### config.mk
export PLATFORM = ihp-sg13g2
export DESIGN_NAME = tmp_commit_unit
export DESIGN_NICKNAME = d
export VERILOG_FILES = /design/src/rtl/tmp_commit_unit_pkg.sv /design/src/rtl/tmp_commit_unit_head.sv /design/src/rtl/tmp_commit_unit.sv
export SDC_FILE = /design/constraint.sdc
export NUM_CORES = 1
export LEC_CHECK = 0
export BUFFER_PORTS_ARGS = -buffer_cell sg13g2_buf_2
export CAP_MARGIN = 20
export CORE_MARGIN = 25
export CORE_UTILIZATION = 47
export DETAILED_ROUTE_END_ITERATION = 16
export GPL_ROUTABILITY_DRIVEN = 0
export PLACE_DENSITY = 0.76
export REMOVE_ABC_BUFFERS = 1
export SYNTH_ARGS = -nofsm -noshare
export SYNTH_HDL_FRONTEND = slang
export SYNTH_HIERARCHICAL = 1
export SYNTH_SLANG_ARGS = --single-unit
### constraint.sdc
create_clock -name clock -period 10 [get_ports clock]
set_input_delay 2 -clock clock [delete_from_list [all_inputs] [get_ports clock]]
set_output_delay 2 -clock clock [all_outputs]
set_load 0.02 [all_outputs]
### src/rtl/tmp_commit_unit_pkg.sv
// Shared definitions for the temp-file commit unit: entry field layout,
// instruction type codes and retirement state encoding.
package tmp_commit_unit_pkg;

    localparam int TC_DEPTH  = 32;
    localparam int TC_ADDR_W = 5;
    localparam int TC_DATA_W = 32;
    localparam int ENTRY_W   = 73;

    localparam int RD_MSB     = 72;
    localparam int RD_LSB     = 68;
    localparam int PC_MSB     = 67;
    localparam int PC_LSB     = 36;
    localparam int TYPE_MSB   = 35;
    localparam int TYPE_LSB   = 34;
    localparam int SDATA_MSB  = 33;
    localparam int SDATA_LSB  = 2;
    localparam int SVALID_BIT = 1;
    localparam int VALID_BIT  = 0;

    typedef enum logic [1:0] {
        REGWR   = 2'b00,
        STORE   = 2'b01,
        BR_OK   = 2'b10,
        BR_MISS = 2'b11
    } inst_type_e;

    typedef enum logic [1:0] {
        CHECK      = 2'b00,
        STORE_WAIT = 2'b01,
        FLUSH      = 2'b10
    } state_e;

endpackage

### src/rtl/tmp_commit_unit_head.sv
// Circular head pointer over the temp entries: advance with wrap, or clear to 0.
module tmp_commit_head #(
    parameter int DEPTH  = 32,
    parameter int ADDR_W = 5
) (
    input  logic              clock,
    input  logic              reset,
    input  logic              inc,
    input  logic              clr,
    output logic [ADDR_W-1:0] head
);

    // Head register; clear has priority over increment.
    always_ff @(posedge clock or posedge reset) begin
        if (reset) begin
            head <= '0;
        end else if (clr) begin
            head <= '0;
        end else if (inc) begin
            head <= (head == ADDR_W'(DEPTH - 1)) ? '0 : head + ADDR_W'(1);
        end else begin
            head <= head;
        end
    end

endmodule

### src/rtl/tmp_commit_unit.sv
// In-order retirement of temp-file entries into the architectural register
// file, the store path, or a mispredict flush.
module tmp_commit_unit
    import tmp_commit_unit_pkg::*;
#(
    parameter int DEPTH  = TC_DEPTH,
    parameter int ADDR_W = TC_ADDR_W,
    parameter int DATA_W = TC_DATA_W
) (
    input  logic               clock,
    input  logic               reset,
    output logic [ADDR_W-1:0]  Rd_Addr,
    input  logic [ENTRY_W-1:0] Data_In,
    input  logic               Commit_en,
    output logic               Free_entry,
    output logic [ADDR_W-1:0]  Free_addr,
    output logic               Arf_we,
    output logic [4:0]         Arf_addr,
    output logic [DATA_W-1:0]  Arf_data,
    output logic               Store_req,
    output logic [DATA_W-1:0]  Store_pc,
    output logic [DATA_W-1:0]  Store_data,
    input  logic               Store_ack,
    output logic               Flush,
    output logic [DATA_W-1:0]  Redirect_pc,
    output logic [31:0]        Retired_count
);

    state_e              state_r, state_next_s;
    logic [ADDR_W-1:0]   head_s;
    logic                inc_s, clr_s, ready_s;
    inst_type_e          type_s;
    logic [4:0]          rd_s;
    logic [DATA_W-1:0]   pc_s, sdata_s;

    logic                free_next_s, arf_we_next_s, store_req_next_s, flush_next_s;
    logic [ADDR_W-1:0]   free_addr_next_s;
    logic [4:0]          arf_addr_next_s;
    logic [DATA_W-1:0]   arf_data_next_s, store_pc_next_s, store_data_next_s, redirect_next_s;

    assign rd_s    = Data_In[RD_MSB:RD_LSB];
    assign pc_s    = Data_In[PC_MSB:PC_LSB];
    assign type_s  = inst_type_e'(Data_In[TYPE_MSB:TYPE_LSB]);
    assign sdata_s = Data_In[SDATA_MSB:SDATA_LSB];
    assign ready_s = Commit_en & Data_In[VALID_BIT] & Data_In[SVALID_BIT];
    assign Rd_Addr = head_s;

    tmp_commit_head #(
        .DEPTH  (DEPTH),
        .ADDR_W (ADDR_W)
    ) u_head (
        .clock (clock),
        .reset (reset),
        .inc   (inc_s),
        .clr   (clr_s),
        .head  (head_s)
    );

    // Retirement state register.
    always_ff @(posedge clock or posedge reset) begin
        if (reset) begin
            state_r <= CHECK;
        end else begin
            state_r <= state_next_s;
        end
    end

    // Next-state, head control and next values of every registered output.
    always_comb begin
        state_next_s      = state_r;
        inc_s             = 1'b0;
        clr_s             = 1'b0;
        free_next_s       = 1'b0;
        free_addr_next_s  = Free_addr;
        arf_we_next_s     = 1'b0;
        arf_addr_next_s   = Arf_addr;
        arf_data_next_s   = Arf_data;
        store_req_next_s  = Store_req;
        store_pc_next_s   = Store_pc;
        store_data_next_s = Store_data;
        flush_next_s      = 1'b0;
        redirect_next_s   = Redirect_pc;
        case (state_r)
            CHECK: begin
                if (ready_s) begin
                    case (type_s)
                        REGWR: begin
                            arf_we_next_s    = (rd_s != 5'd0);
                            arf_addr_next_s  = rd_s;
                            arf_data_next_s  = sdata_s;
                            free_next_s      = 1'b1;
                            free_addr_next_s = head_s;
                            inc_s            = 1'b1;
                        end
                        BR_OK: begin
                            free_next_s      = 1'b1;
                            free_addr_next_s = head_s;
                            inc_s            = 1'b1;
                        end
                        STORE: begin
                            store_req_next_s  = 1'b1;
                            store_pc_next_s   = pc_s;
                            store_data_next_s = sdata_s;
                            state_next_s      = STORE_WAIT;
                        end
                        BR_MISS: begin
                            flush_next_s     = 1'b1;
                            redirect_next_s  = sdata_s;
                            free_next_s      = 1'b1;
                            free_addr_next_s = head_s;
                            state_next_s     = FLUSH;
                        end
                        default: begin
                            state_next_s = CHECK;
                        end
                    endcase
                end else begin
                    state_next_s = CHECK;
                end
            end
            STORE_WAIT: begin
                // Commit_en is deliberately ignored: an issued store always completes.
                if (Store_req && Store_ack) begin
                    store_req_next_s = 1'b0;
                    free_next_s      = 1'b1;
                    free_addr_next_s = head_s;
                    inc_s            = 1'b1;
                    state_next_s     = CHECK;
                end else begin
                    state_next_s = STORE_WAIT;
                end
            end
            FLUSH: begin
                clr_s        = 1'b1;
                state_next_s = CHECK;
            end
            default: begin
                state_next_s = CHECK;
            end
        endcase
    end

    // Registered outputs and retirement counter.
    always_ff @(posedge clock or posedge reset) begin
        if (reset) begin
            Free_entry    <= 1'b0;
            Free_addr     <= '0;
            Arf_we        <= 1'b0;
            Arf_addr      <= 5'd0;
            Arf_data      <= '0;
            Store_req     <= 1'b0;
            Store_pc      <= '0;
            Store_data    <= '0;
            Flush         <= 1'b0;
            Redirect_pc   <= '0;
            Retired_count <= 32'd0;
        end else begin
            Free_entry    <= free_next_s;
            Free_addr     <= free_addr_next_s;
            Arf_we        <= arf_we_next_s;
            Arf_addr      <= arf_addr_next_s;
            Arf_data      <= arf_data_next_s;
            Store_req     <= store_req_next_s;
            Store_pc      <= store_pc_next_s;
            Store_data    <= store_data_next_s;
            Flush         <= flush_next_s;
            Redirect_pc   <= redirect_next_s;
            Retired_count <= Retired_count + {31'd0, free_next_s};
        end
    end

endmodule

# == Word level (Yosys, flattened, before mapping) ==
# Cells that the tools add are included.
# Widths: inputs -> output; s select.
# word_totals
regBits,181
in_bits,77
output_inout_bits,179
word_cells,70
# classes
addsub,2
n_eq_ne,11
muxes,29
n_bitwise,2
n_reduce_logical,13
# op_table
op,count
$add 32x1->32,1
$mux 5,6
$mux 1,16
$pmux 5 s2,1
$reduce_and 3->1,3
$pmux 2 s2,2
$reduce_and 4->1,2
$eq 2x2->1 const B,3
$ne 2x2->1 const B,3
$pmux 1 s2,3
$add 5x1->5 const B,1
$eq 5x5->1 const B,1
$reduce_bool 5->1,1
$eq 2x1->1 const B,2
$logic_not 2->1,2
$ne 4x2->1 const B,1
$reduce_bool 2->1,2
$reduce_or 3->1,1
$and 1x1->1,2
$mux 2,1
$ne 2x1->1 const B,1
$reduce_or 2->1,1
$logic_and 1x1->1,1

# == Logic depth before layout (Yosys ltp) ==
# Gate-level depths: netlist of run 1.
# logic_depth
word_depth,7
depth_mapped,8
ltp_nobuf,6

# == Cells and area by module ==
# Netlist of run 1, hierarchy kept.
# modules_own_cells
module,n_inst,cells_each,area_each_um2,seq_area_each_um2
tmp_commit_unit,1,456,12840.5,8622.0
tmp_commit_head,1,22,415.5,244.9

# == Worst setup path after synthesis of run 1 ==
# No wires, ideal clock.
# synth_path
path_type,input to register
start,input port Commit_en
end,register u_head.head[4]
setup_time_ps,122
arrival_ps,2927
t_required_ps,9878
setup_slack_ps,6951
path_stages,7
path_buffers,1
path_cell_list,and3_1 -> buf_8 -> nand2_1 -> o21ai_1 -> nand4_1 -> nor2_2 -> mux2_1
# synth_via
elab_chain_cells,5
# synth_lines
element,line_no,source
"start, declared",tmp_commit_unit.sv:14,"input logic Commit_en,"
$and 1x1->1 (2 in a row),tmp_commit_unit.sv:45,assign ready_s = Commit_en & Data_In[VALID_BIT] & Data_In[SVALID_BIT];
$mux 1,tmp_commit_unit.sv:85,if (ready_s) begin
$pmux 1 s2,tmp_commit_unit.sv:83,case (state_r)
named net inc_s,tmp_commit_unit.sv:31,"logic inc_s, clr_s, ready_s;"
$reduce_bool 2->1 (no source line),--,
"end signal, assigned",tmp_commit_unit_head.sv:20,head <= (head == ADDR_W'(DEPTH - 1)) ? '0 : head + ADDR_W'(1);
"end, declared",tmp_commit_unit_head.sv:10,output logic [ADDR_W-1:0] head
# The timed path passes the listed nets, and every way through them passes these cells.
# A chain may end at the register's enable or synchronous reset.

# == Worst setup path in the final report of run 1 ==
# layout_path
start,input port Commit_en
end,register Arf_addr[2]
# layout_via
elab_chain_cells,3
# layout_lines
element,line_no,source
$and 1x1->1 (2 in a row),tmp_commit_unit.sv:45,
$reduce_and 3->1 (no source line),--,
"end signal, assigned",tmp_commit_unit.sv:161,Arf_addr <= arf_addr_next_s;
"end, declared",tmp_commit_unit.sv:18,"output logic [4:0] Arf_addr,"
# Every way passes these cells.

==> impl_metrics.csv, run 1 <==
group,metric,value,unit
yosys,ys_ff_latch,181,
route,drtAntennaViolNets,0,
placed_design,placed_cell_area,15500,µm²
pwr,leakage,815,nW
placed_design,portBuffers,255,
sta,rsz0062_at_grt,"false",
clocking,cts_sinks,181,
finish,nFillCells,1283,
route,via_per_inst,5.96,
sta,tightest_slew,381,ps
clocking,cts_setup_buffers,0,
die,row_count,44,
route,wl,30.3,mm
clocking,cts_buffer_depth,3,
min_path,hold_depth,1,
job,maxCapViolations,0,
placed_design,dp_hpwl,24.4,mm
yosys,syn-instance-count,478,
yosys,yosysTopAreaCell,"dfrbpq_1",
worst_setup_path,critPathLaunchType,"input port",
die,ios,256,
worst_setup_path,critPathRequiredTime,10250,ps
global_routing,grt_first_pass_wirelength,44.3,mm
clocking,cts_tree,"built",
sta,setup_violations,0,
sta,maxSlewViolCount,0,
finish,syn_to_final_growth,28.9,%
yosys,yosys-top-cells-area,"dfrbpq_1 67%, mux2_1 19%, xnor2_1 2.8%, buf_8 1.8%, xor2_1 0.99%",
clocking,htreeDepth,5,
status,failed_checks,"max-fanout violations",
global_routing,grtUsageTotal,8.43,%
sta,drv_fanout,1,
sta,finalWorstPathRequiredPeriod,3410,ps
die,die_width,218,µm
worst_setup_path,timing.rr.start,"state_r[0]",
worst_setup_path,crit_arrival,3660,ps
sta,whs,287,ps
finish,drive_above_1_share,38.0,%
sta,hold_viol,0,
sta,tns,0,ps
finish,fin_nets,886,
route,remaining_drc_errors,0,
clocking,cts_resized,0,
die,core-area,27800,µm²
route,first_pass_iters,4,
sta,relSlewSlack,84.8,%
worst_setup_path,ff2ff_setup_slack,8160,ps
finish,num_antenna_cells,0,
worst_setup_path,critPathKind,"input port to flip-flop",
yosys,ys_seq_area_share,66.9,%
sta,fin_crit_sh,34.1,%
finish,final_area,17100,µm²
route,drt_iter0_drc,215,
sta,max_freq,0.294,GHz
global_routing,grt_overflow,0,
min_path,hold_class,"flip-flop to flip-flop",
clocking,holdBufCountCts,0,
global_routing,antenna_found_initial,0,
pwr,ir_drop,0.000982,V
yosys,synth.top_cell.area_share,66.9,%
yosys,syn_avg_cell_area,27.7,µm²
yosys,yosys.cell_types.count,28,
sta,finalClockSkew,6.73,ps
worst_setup_path,r2r_cells,7,
global_routing,grt_max_degree,17,
pwr,power,2.41,mW
clocking,clkLatencyLatePin,370,ps
clocking,numCtsBuffers,49,
min_path,hp-start,"Retired_count[5]",
finish,multi_input_comb_area,3950,µm²
finish,post-route-util,61.5,%
die,initial_core_util,47.7,%
die,taps,0,
clocking,clkTransAtPathRegs,30,ps
die,die_h,218,µm
yosys,yosysWarnings,4,
status,status,"complete, but fails checks",
pwr,p_per_area,141,nW/µm²
die,design.die.area,47500,µm²
finish,final-seq-area,8870,µm²
worst_setup_path,crit_path_end_kind,"flip-flop",
global_routing,grt_pass1_vias,5318,
yosys,synth_area,13300,µm²
route,vias,4875,
min_path,holdPathEnd,"Retired_count[5]",
clocking,clockRootBuffer,"buf_8",
route,routedWlPerCell,37.1,µm
worst_setup_path,crit_path_max_fanout,8,
worst_setup_path,timing.rr.end,"Arf_addr[2]",
## metrics by stage
step	setup slack (ps)	instances
after floorplan	4800	454
after global routing	6460	818
final	6590	818
after detailed placement	6190	758
after global placement	6270	758
after CTS	6580	818
## cells in the final DEF (no fill, tap or decap), drive strengths merged, types with 4 or more instances in the layout
cell    netlist  final
xnor2        26     26
nor3          7      7
inv           7     18
and3          4      4
mux2        139    139
and4          6      6
and2         12     12
buf          24    353
xor2          9      9
nand2        12     12
dfrbpq      181    181
nand3        12     12
nor2         12     12
nand4        11     11
## critical path, stage by stage
cell	delay, ps
buf_2	50
and3_1	190
nand2_1	140
nor3_2	340
buf_1	300
buf_1	200
buf_1	230
mux2_1	210
## logic make-up (layout without fill, tap and decap cells)
| family | after synthesis | count (layout) | synth area share [%] |
|---|---|---|---|
| buffers and inverters | 31 | 371 | 3.31 |
| DFF | 181 | 181 | 66.9 |
| and+or+nand+nor | 86 | 86 | 6.41 |
| xor gates and xnor gates | 35 | 35 | 3.83 |
| AOI/OAI and AO/OA | 6 | 6 | 0.534 |
| muxes | 139 | 139 | 19.0 |
## Yosys cell counts
library cell,n
nor2b_1,3
nand2_1,12
nand2b_1,3
a21oi_2,1
and3_1,4
o21ai_1,2
xnor2_1,26
nor3_1,6
nand3_1,12
buf_1,2
dfrbpq_1,181
and2_1,12
buf_2,10
a21o_1,3
nor4_2,2
buf_8,10
mux2_1,139
or2_1,1
nand4_1,11
nor2_1,9
and4_1,6
nor4_1,1
nor2_2,3
xor2_1,9
buf_4,1
nor3_2,1
inv_1,7
buf_16,1
## power by group
group | switching [mW] | total, mW | internal (mW)
logic | 0.217 | 0.402 | 0.185
clock network | 0.228 | 0.706 | 0.478
registers | 0.0778 | 1.30 | 1.22
## state kept, by name, indices dropped and copies added (netlist names), 2 cells and up
| name | flops |
|---|---|
| Retired_count | 32 |
| Arf_data | 32 |
| Arf_addr | 5 |
| u_head/head | 5 |
| Free_addr | 5 |
| Store_data | 32 |
| state_r | 2 |
| Store_pc | 32 |
| Redirect_pc | 32 |
## layout make-up
cell class | instances | area share [%]
Clock buffer | 49 | 8.80
Multi-Input combinational cell | 266 | 23.1
Sequential cell | 181 | 51.9
Inverter | 7 | 0.223
Timing Repair Buffer | 304 | 15.6
Clock inverter | 11 | 0.350
## worst max path at each step
stage / slack (ps) / cells after the start / to / from
floorplan: 4800 / 1 / Arf_addr[0] / reset
global placement: 6270 / 8 / Arf_addr[1] / Commit_en
detailed placement: 6190 / 8 / Arf_addr[4] / Commit_en
CTS: 6580 / 8 / Arf_data[8] / Commit_en
global route: 6460 / 8 / Arf_addr[4] / Commit_en
finish: 6590 / 8 / Arf_addr[2] / Commit_en
## layer usage
| metal | vias to the layer above | global-route usage [%] | routed length (µm) | part of all wire, % |
|---|---|---|---|---|
| Metal5 | - | 0 | 12 | 0.040 |
| Metal4 | 4 | 0.111 | 288 | 0.95 |
| Metal3 | 55 | 13.9 | 14100 | 47 |
| Metal2 | 2328 | 20.4 | 15900 | 52 |
| Metal1 | 2488 | - | - | - |
Note: power is estimated with default switching activity, not from simulation.
==> inputs of run 2 (changes only) <==
==> constraint.sdc (replaced) <==
create_clock -name clock -period 3.17 [get_ports clock]
set_input_delay 0.634 -clock clock [delete_from_list [all_inputs] [get_ports clock]]
set_output_delay 0.634 -clock clock [all_outputs]
set_load 0.02 [all_outputs]
==> run 2 against run 1 <==
The flow still finishes with violations (max-fanout violations). Combinational power rose to 3.2 times the previous value. Register-to-register slack worse by 6600 ps. Sequential power rose to 3.1 times the previous value. Total power rose to 3.1 times the previous value. Clock-buffer cell count unchanged. Global-route usage down 0.057 points.
==> impl_metrics.csv, run 2 (synthesized netlist as in run 1, its figures left out) <==
group,metric,value,unit
pwr,leakage,812,nW
clocking,clockRootBuffer,"buf_8",
placed_design,placed_cell_area,15600,µm²
die,taps,0,
die,die_width,218,µm
sta,finalWorstPathRequiredPeriod,1840,ps
sta,max_freq,0.544,GHz
global_routing,grt_max_degree,17,
placed_design,portBuffers,255,
finish,nFillCells,1282,
worst_setup_path,critPathKind,"input port to flip-flop",
route,drt_iter0_drc,202,
finish,fin_nets,890,
finish,drive_above_1_share,38.4,%
job,maxCapViolations,0,
clocking,clkLatencyLatePin,370,ps
sta,whs,286,ps
die,core-area,27800,µm²
finish,layout_common_cells,"259 x buf_2, 181 x dfrbpq_1, 139 x mux2_1, 48 x buf_1, 34 x buf_8",
die,initial_core_util,47.7,%
clocking,holdBufCountCts,0,
placed_design,dp_hpwl,24.3,mm
finish,post-route-util,61.7,%
global_routing,grt_pass1_vias,5429,
clocking,cts_setup_buffers,0,
finish,final_area,17100,µm²
global_routing,grtUsageTotal,8.37,%
global_routing,antenna_found_initial,0,
route,first_pass_iters,4,
sta,rsz0062_at_grt,"false",
worst_setup_path,crit_path_end_kind,"flip-flop",
status,failed_checks,"max-fanout violations",
worst_setup_path,crit_arrival,2090,ps
global_routing,grt_overflow,0,
sta,finalClockSkew,5.67,ps
die,row_count,44,
route,routedWlPerCell,36.6,µm
sta,maxSlewViolCount,0,
sta,setup_violations,0,
sta,relSlewSlack,85.2,%
pwr,power,7.58,mW
min_path,hold_class,"flip-flop to flip-flop",
clocking,cts_buffer_depth,3,
worst_setup_path,crit_path_max_fanout,8,
die,design.die.area,47500,µm²
route,drtAntennaViolNets,0,
clocking,numCtsBuffers,49,
finish,syn_to_final_growth,29.3,%
die,ios,256,
clocking,clkTransAtPathRegs,30,ps
worst_setup_path,critPathLaunchType,"input port",
route,wl,30.1,mm
pwr,ir_drop,0.00377,V
sta,hold_viol,0,
worst_setup_path,critPathRequiredTime,3420,ps
finish,layout_commonest_cell,"buf_2",
clocking,htreeDepth,5,
pwr,p_per_area,442,nW/µm²
finish,num_antenna_cells,0,
route,via_per_inst,5.89,
placed_design,pre_cts_slack,909,ps
status,status,"complete, but fails checks",
sta,tightest_slew,370,ps
route,remaining_drc_errors,0,
finish,multi_input_comb_area,3950,µm²
global_routing,grt_first_pass_wirelength,44.3,mm
clocking,cts_sinks,181,
sta,drv_fanout,1,
sta,fin_crit_sh,58.0,%
clocking,cts_tree,"built",
route,vias,4842,
clocking,cts_resized,0,
finish,final-seq-area,8870,µm²
die,die_h,218,µm
sta,fin_ws,1330,ps
run 2: changes by cell type in the layout (fill, tap and decap cells not counted), sizes merged:
cell / change
buf: +4
run 2: stage by stage:
stage	instances	setup TNS, ps
floorplan	454	-116490
global placement	761	0
detailed placement	762	0
CTS	822	0
global route	822	0
finish	822	0
run 2: worst max-delay path, stage by stage:
cell	delay [ps]
buf_2	50
and3_1	190
nand2_1	140
nor2_2	240
buf_2	160
buf_1	200
buf_1	260
mux2_1	210
run 2: layout make-up:
class	count	area share (%)
multi-input cells	266	23.0
inverters	7	0.222
clock inverters	11	0.349
flip-flops and latches	181	51.7
repair buffers	308	15.9
clock buffers	49	8.78
run 2: report_power, final:
group          internal [mW]  switching, mW  total, mW
clock network           1.51          0.716       2.22
registers               3.85          0.236       4.09
logic                  0.585          0.681       1.27
run 2: worst paths after layout:
kind                                        start                 to  cells after the start  slack, ps
worst max-delay path                    Commit_en       Store_pc[11]                      8       1330
worst min-delay path            Retired_count[31]  Retired_count[31]                      1        290
worst max register to register         state_r[1]       Store_pc[11]                      7       1520
worst min register to register  Retired_count[31]  Retired_count[31]                      1        290
max in group asynchronous                   reset        Store_pc[1]                      5       1810
min in group asynchronous                   reset     u_head/head[0]                      2        590
run 2: routing by layer:
| layer | up-vias | wire length [µm] | global-route usage (%) | part of all wire [%] |
|---|---|---|---|---|
| Metal5 | - | 0 | 0 | 0 |
| Metal1 | 2501 | - | - | - |
| Metal4 | 0 | 297 | 0.138 | 0.99 |
| Metal2 | 2304 | 15800 | 20.0 | 52 |
| Metal3 | 37 | 14000 | 14.0 | 47 |
==> inputs of run 3 (changes only) <==
==> constraint.sdc (replaced) <==
create_clock -name clock -period 1.9 [get_ports clock]
set_input_delay 0.38 -clock clock [delete_from_list [all_inputs] [get_ports clock]]
set_output_delay 0.38 -clock clock [all_outputs]
set_load 0.02 [all_outputs]
==> run 3 against run 2 <==
The flow still finishes with violations (max-fanout violations). Total power up 67%. Global-route usage about the same. Die area unchanged. Utilization rose by 0.44 points. Via count grew 0.68%.
==> impl_metrics.csv, run 3 (synthesized netlist as in run 1, its figures left out) <==
group,metric,value,unit
pwr,p_per_area,734,nW/µm²
min_path,hold_depth,2,
die,die_h,218,µm
route,routed-wl-metal4,227,µm
finish,post-route-util,62.1,%
placed_design,portBuffers,255,
clocking,clkLatencyLatePin,390,ps
sta,fin_crit_sh,69.8,%
route,via_per_inst,5.89,
route,drt_iter0_drc,242,
route,drtAntennaViolNets,0,
sta,setup_violations,0,
worst_setup_path,critPathLaunchType,"flip-flop",
worst_setup_path,max_stage_delay,200,ps
route,routedWlPerCell,36.3,µm
worst_setup_path,crit_path_end_kind,"flip-flop",
finish,layout_commonest_cell,"buf_2",
finish,fin_nets,895,
die,design.die.area,47500,µm²
placed_design,dp_hpwl,24.0,mm
clocking,cts_setup_buffers,0,
status,status,"complete, but fails checks",
global_routing,grt_max_degree,17,
worst_setup_path,critPathRequiredTime,2150,ps
route,wl,30.0,mm
route,wl_metal3,14.0,mm
pwr,leakage,808,nW
clocking,cts_resized,0,
global_routing,grt_first_pass_wirelength,43.9,mm
worst_setup_path,crit_arrival,1570,ps
die,row_count,44,
sta,max_freq,0.754,GHz
status,failed_checks,"max-fanout violations",
die,die_width,218,µm
sta,hold_viol,0,
route,remaining_drc_errors,0,
global_routing,grtUsageTotal,8.33,%
clocking,clkTransAtPathRegs,30,ps
sta,finalWorstPathRequiredPeriod,1330,ps
worst_setup_path,r2r_cells,6,
global_routing,grt_pass1_vias,5356,
min_path,hold_class,"input port to flip-flop",
clocking,htreeDepth,5,
global_routing,antenna_found_initial,0,
pwr,ir_drop,0.00722,V
route,vias,4875,
clocking,cts_sinks,181,
sta,relSlewSlack,89.1,%
worst_setup_path,cp_cell_sequence,"nor2b_1, nand3_1, a21oi_2, buf_1, nand4_1, xnor2_1",
clocking,cts_tree,"built",
worst_setup_path,critPathKind,"flip-flop to flip-flop",
sta,maxSlewViolCount,0,
clocking,clockRootBuffer,"buf_8",
finish,drive_above_1_share,40.3,%
finish,layout_common_cells,"271 x buf_2, 181 x dfrbpq_1, 139 x mux2_1, 37 x buf_8, 36 x buf_1",
sta,whs,185,ps
worst_setup_path,crit_path_max_fanout,8,
clocking,numCtsBuffers,49,
finish,syn_to_final_growth,30.2,%
route,first_pass_iters,4,
die,taps,0,
clocking,cts_buffer_depth,3,
sta,rsz0062_at_grt,"false",
sta,drv_fanout,1,
sta,finalClockSkew,25.2,ps
finish,num_antenna_cells,0,
die,core-area,27800,µm²
worst_setup_path,crit_path_top_delay_cell,"dfrbpq_1",
global_routing,grt_overflow,0,
clocking,holdBufCountCts,0,
die,ios,256,
job,maxCapViolations,0,
sta,tightest_slew,274,ps
die,initial_core_util,47.7,%
route,wl_metal2,15.8,mm
-- run 3: cell count changes in the layout (fill, tap and decap cells not counted), sizes merged --
| cell | previous run | this run |
|---|---|---|
| buf | 357 | 362 |
-- run 3: cell type report --
cell class                 count  area [µm²]
fill                        1285       10500
clock buffer                  49        1500
inverter                       7        38.1
multi-input combinational    266        3950
timing repair buffer         313        2840
clock inverter                11        59.9
sequential                   181        8870
-- run 3: worst paths after layout --
path / startpoint / to / slack (ps)
min in group asynchronous: reset / u_head/head[0] / 320
worst min register to register: Retired_count[27] / Retired_count[27] / 280
worst max register to register: state_r[0] / Retired_count[21] / 570
worst min-delay path: Data_In[65] / Store_pc[29] / 190
max in group asynchronous: reset / Store_data[2] / 930
worst max-delay path: state_r[0] / Retired_count[21] / 570
-- run 3: metal layers --
metal,vias up,global-route usage [%],part of all wire (%)
Metal4,3,0,0.76
Metal5,-,0,0.050
Metal1,2499,-,-
Metal3,47,13.7,47
Metal2,2326,20.3,53
-- run 3: metrics by stage --
stage / total power, mW / area, µm² / TNS (ps) / cells / setup WS (ps)
2_1_floorplan: 7.92 / 12900 / -315790 / 454 / -1680
3_3_place_gp: 8.95 / 15700 / 0 / 767 / 310
3_5_place_dp: 9.00 / 15700 / 0 / 767 / 284
4_1_cts: 12.8 / 17300 / 0 / 827 / 576
5_1_grt: 13.1 / 17300 / 0 / 827 / 393
6_report: 12.7 / 17300 / 0 / 827 / 574
-- run 3: critical path: cells and delay by family, from the launching register on --
family | cells | cell delay [ps]
buffers and inverters | 1 | 190
AOI/OAI and AO/OA | 1 | 160
xor gates and xnor gates | 1 | 130
DFF | 1 | 200
and+or+nand+nor | 3 | 520
-- run 3: power breakdown --
part / internal [mW] / switching [mW] / total [mW]
clock network: 2.52 / 1.20 / 3.72
registers: 6.43 / 0.382 / 6.81
logic: 0.984 / 1.16 / 2.14
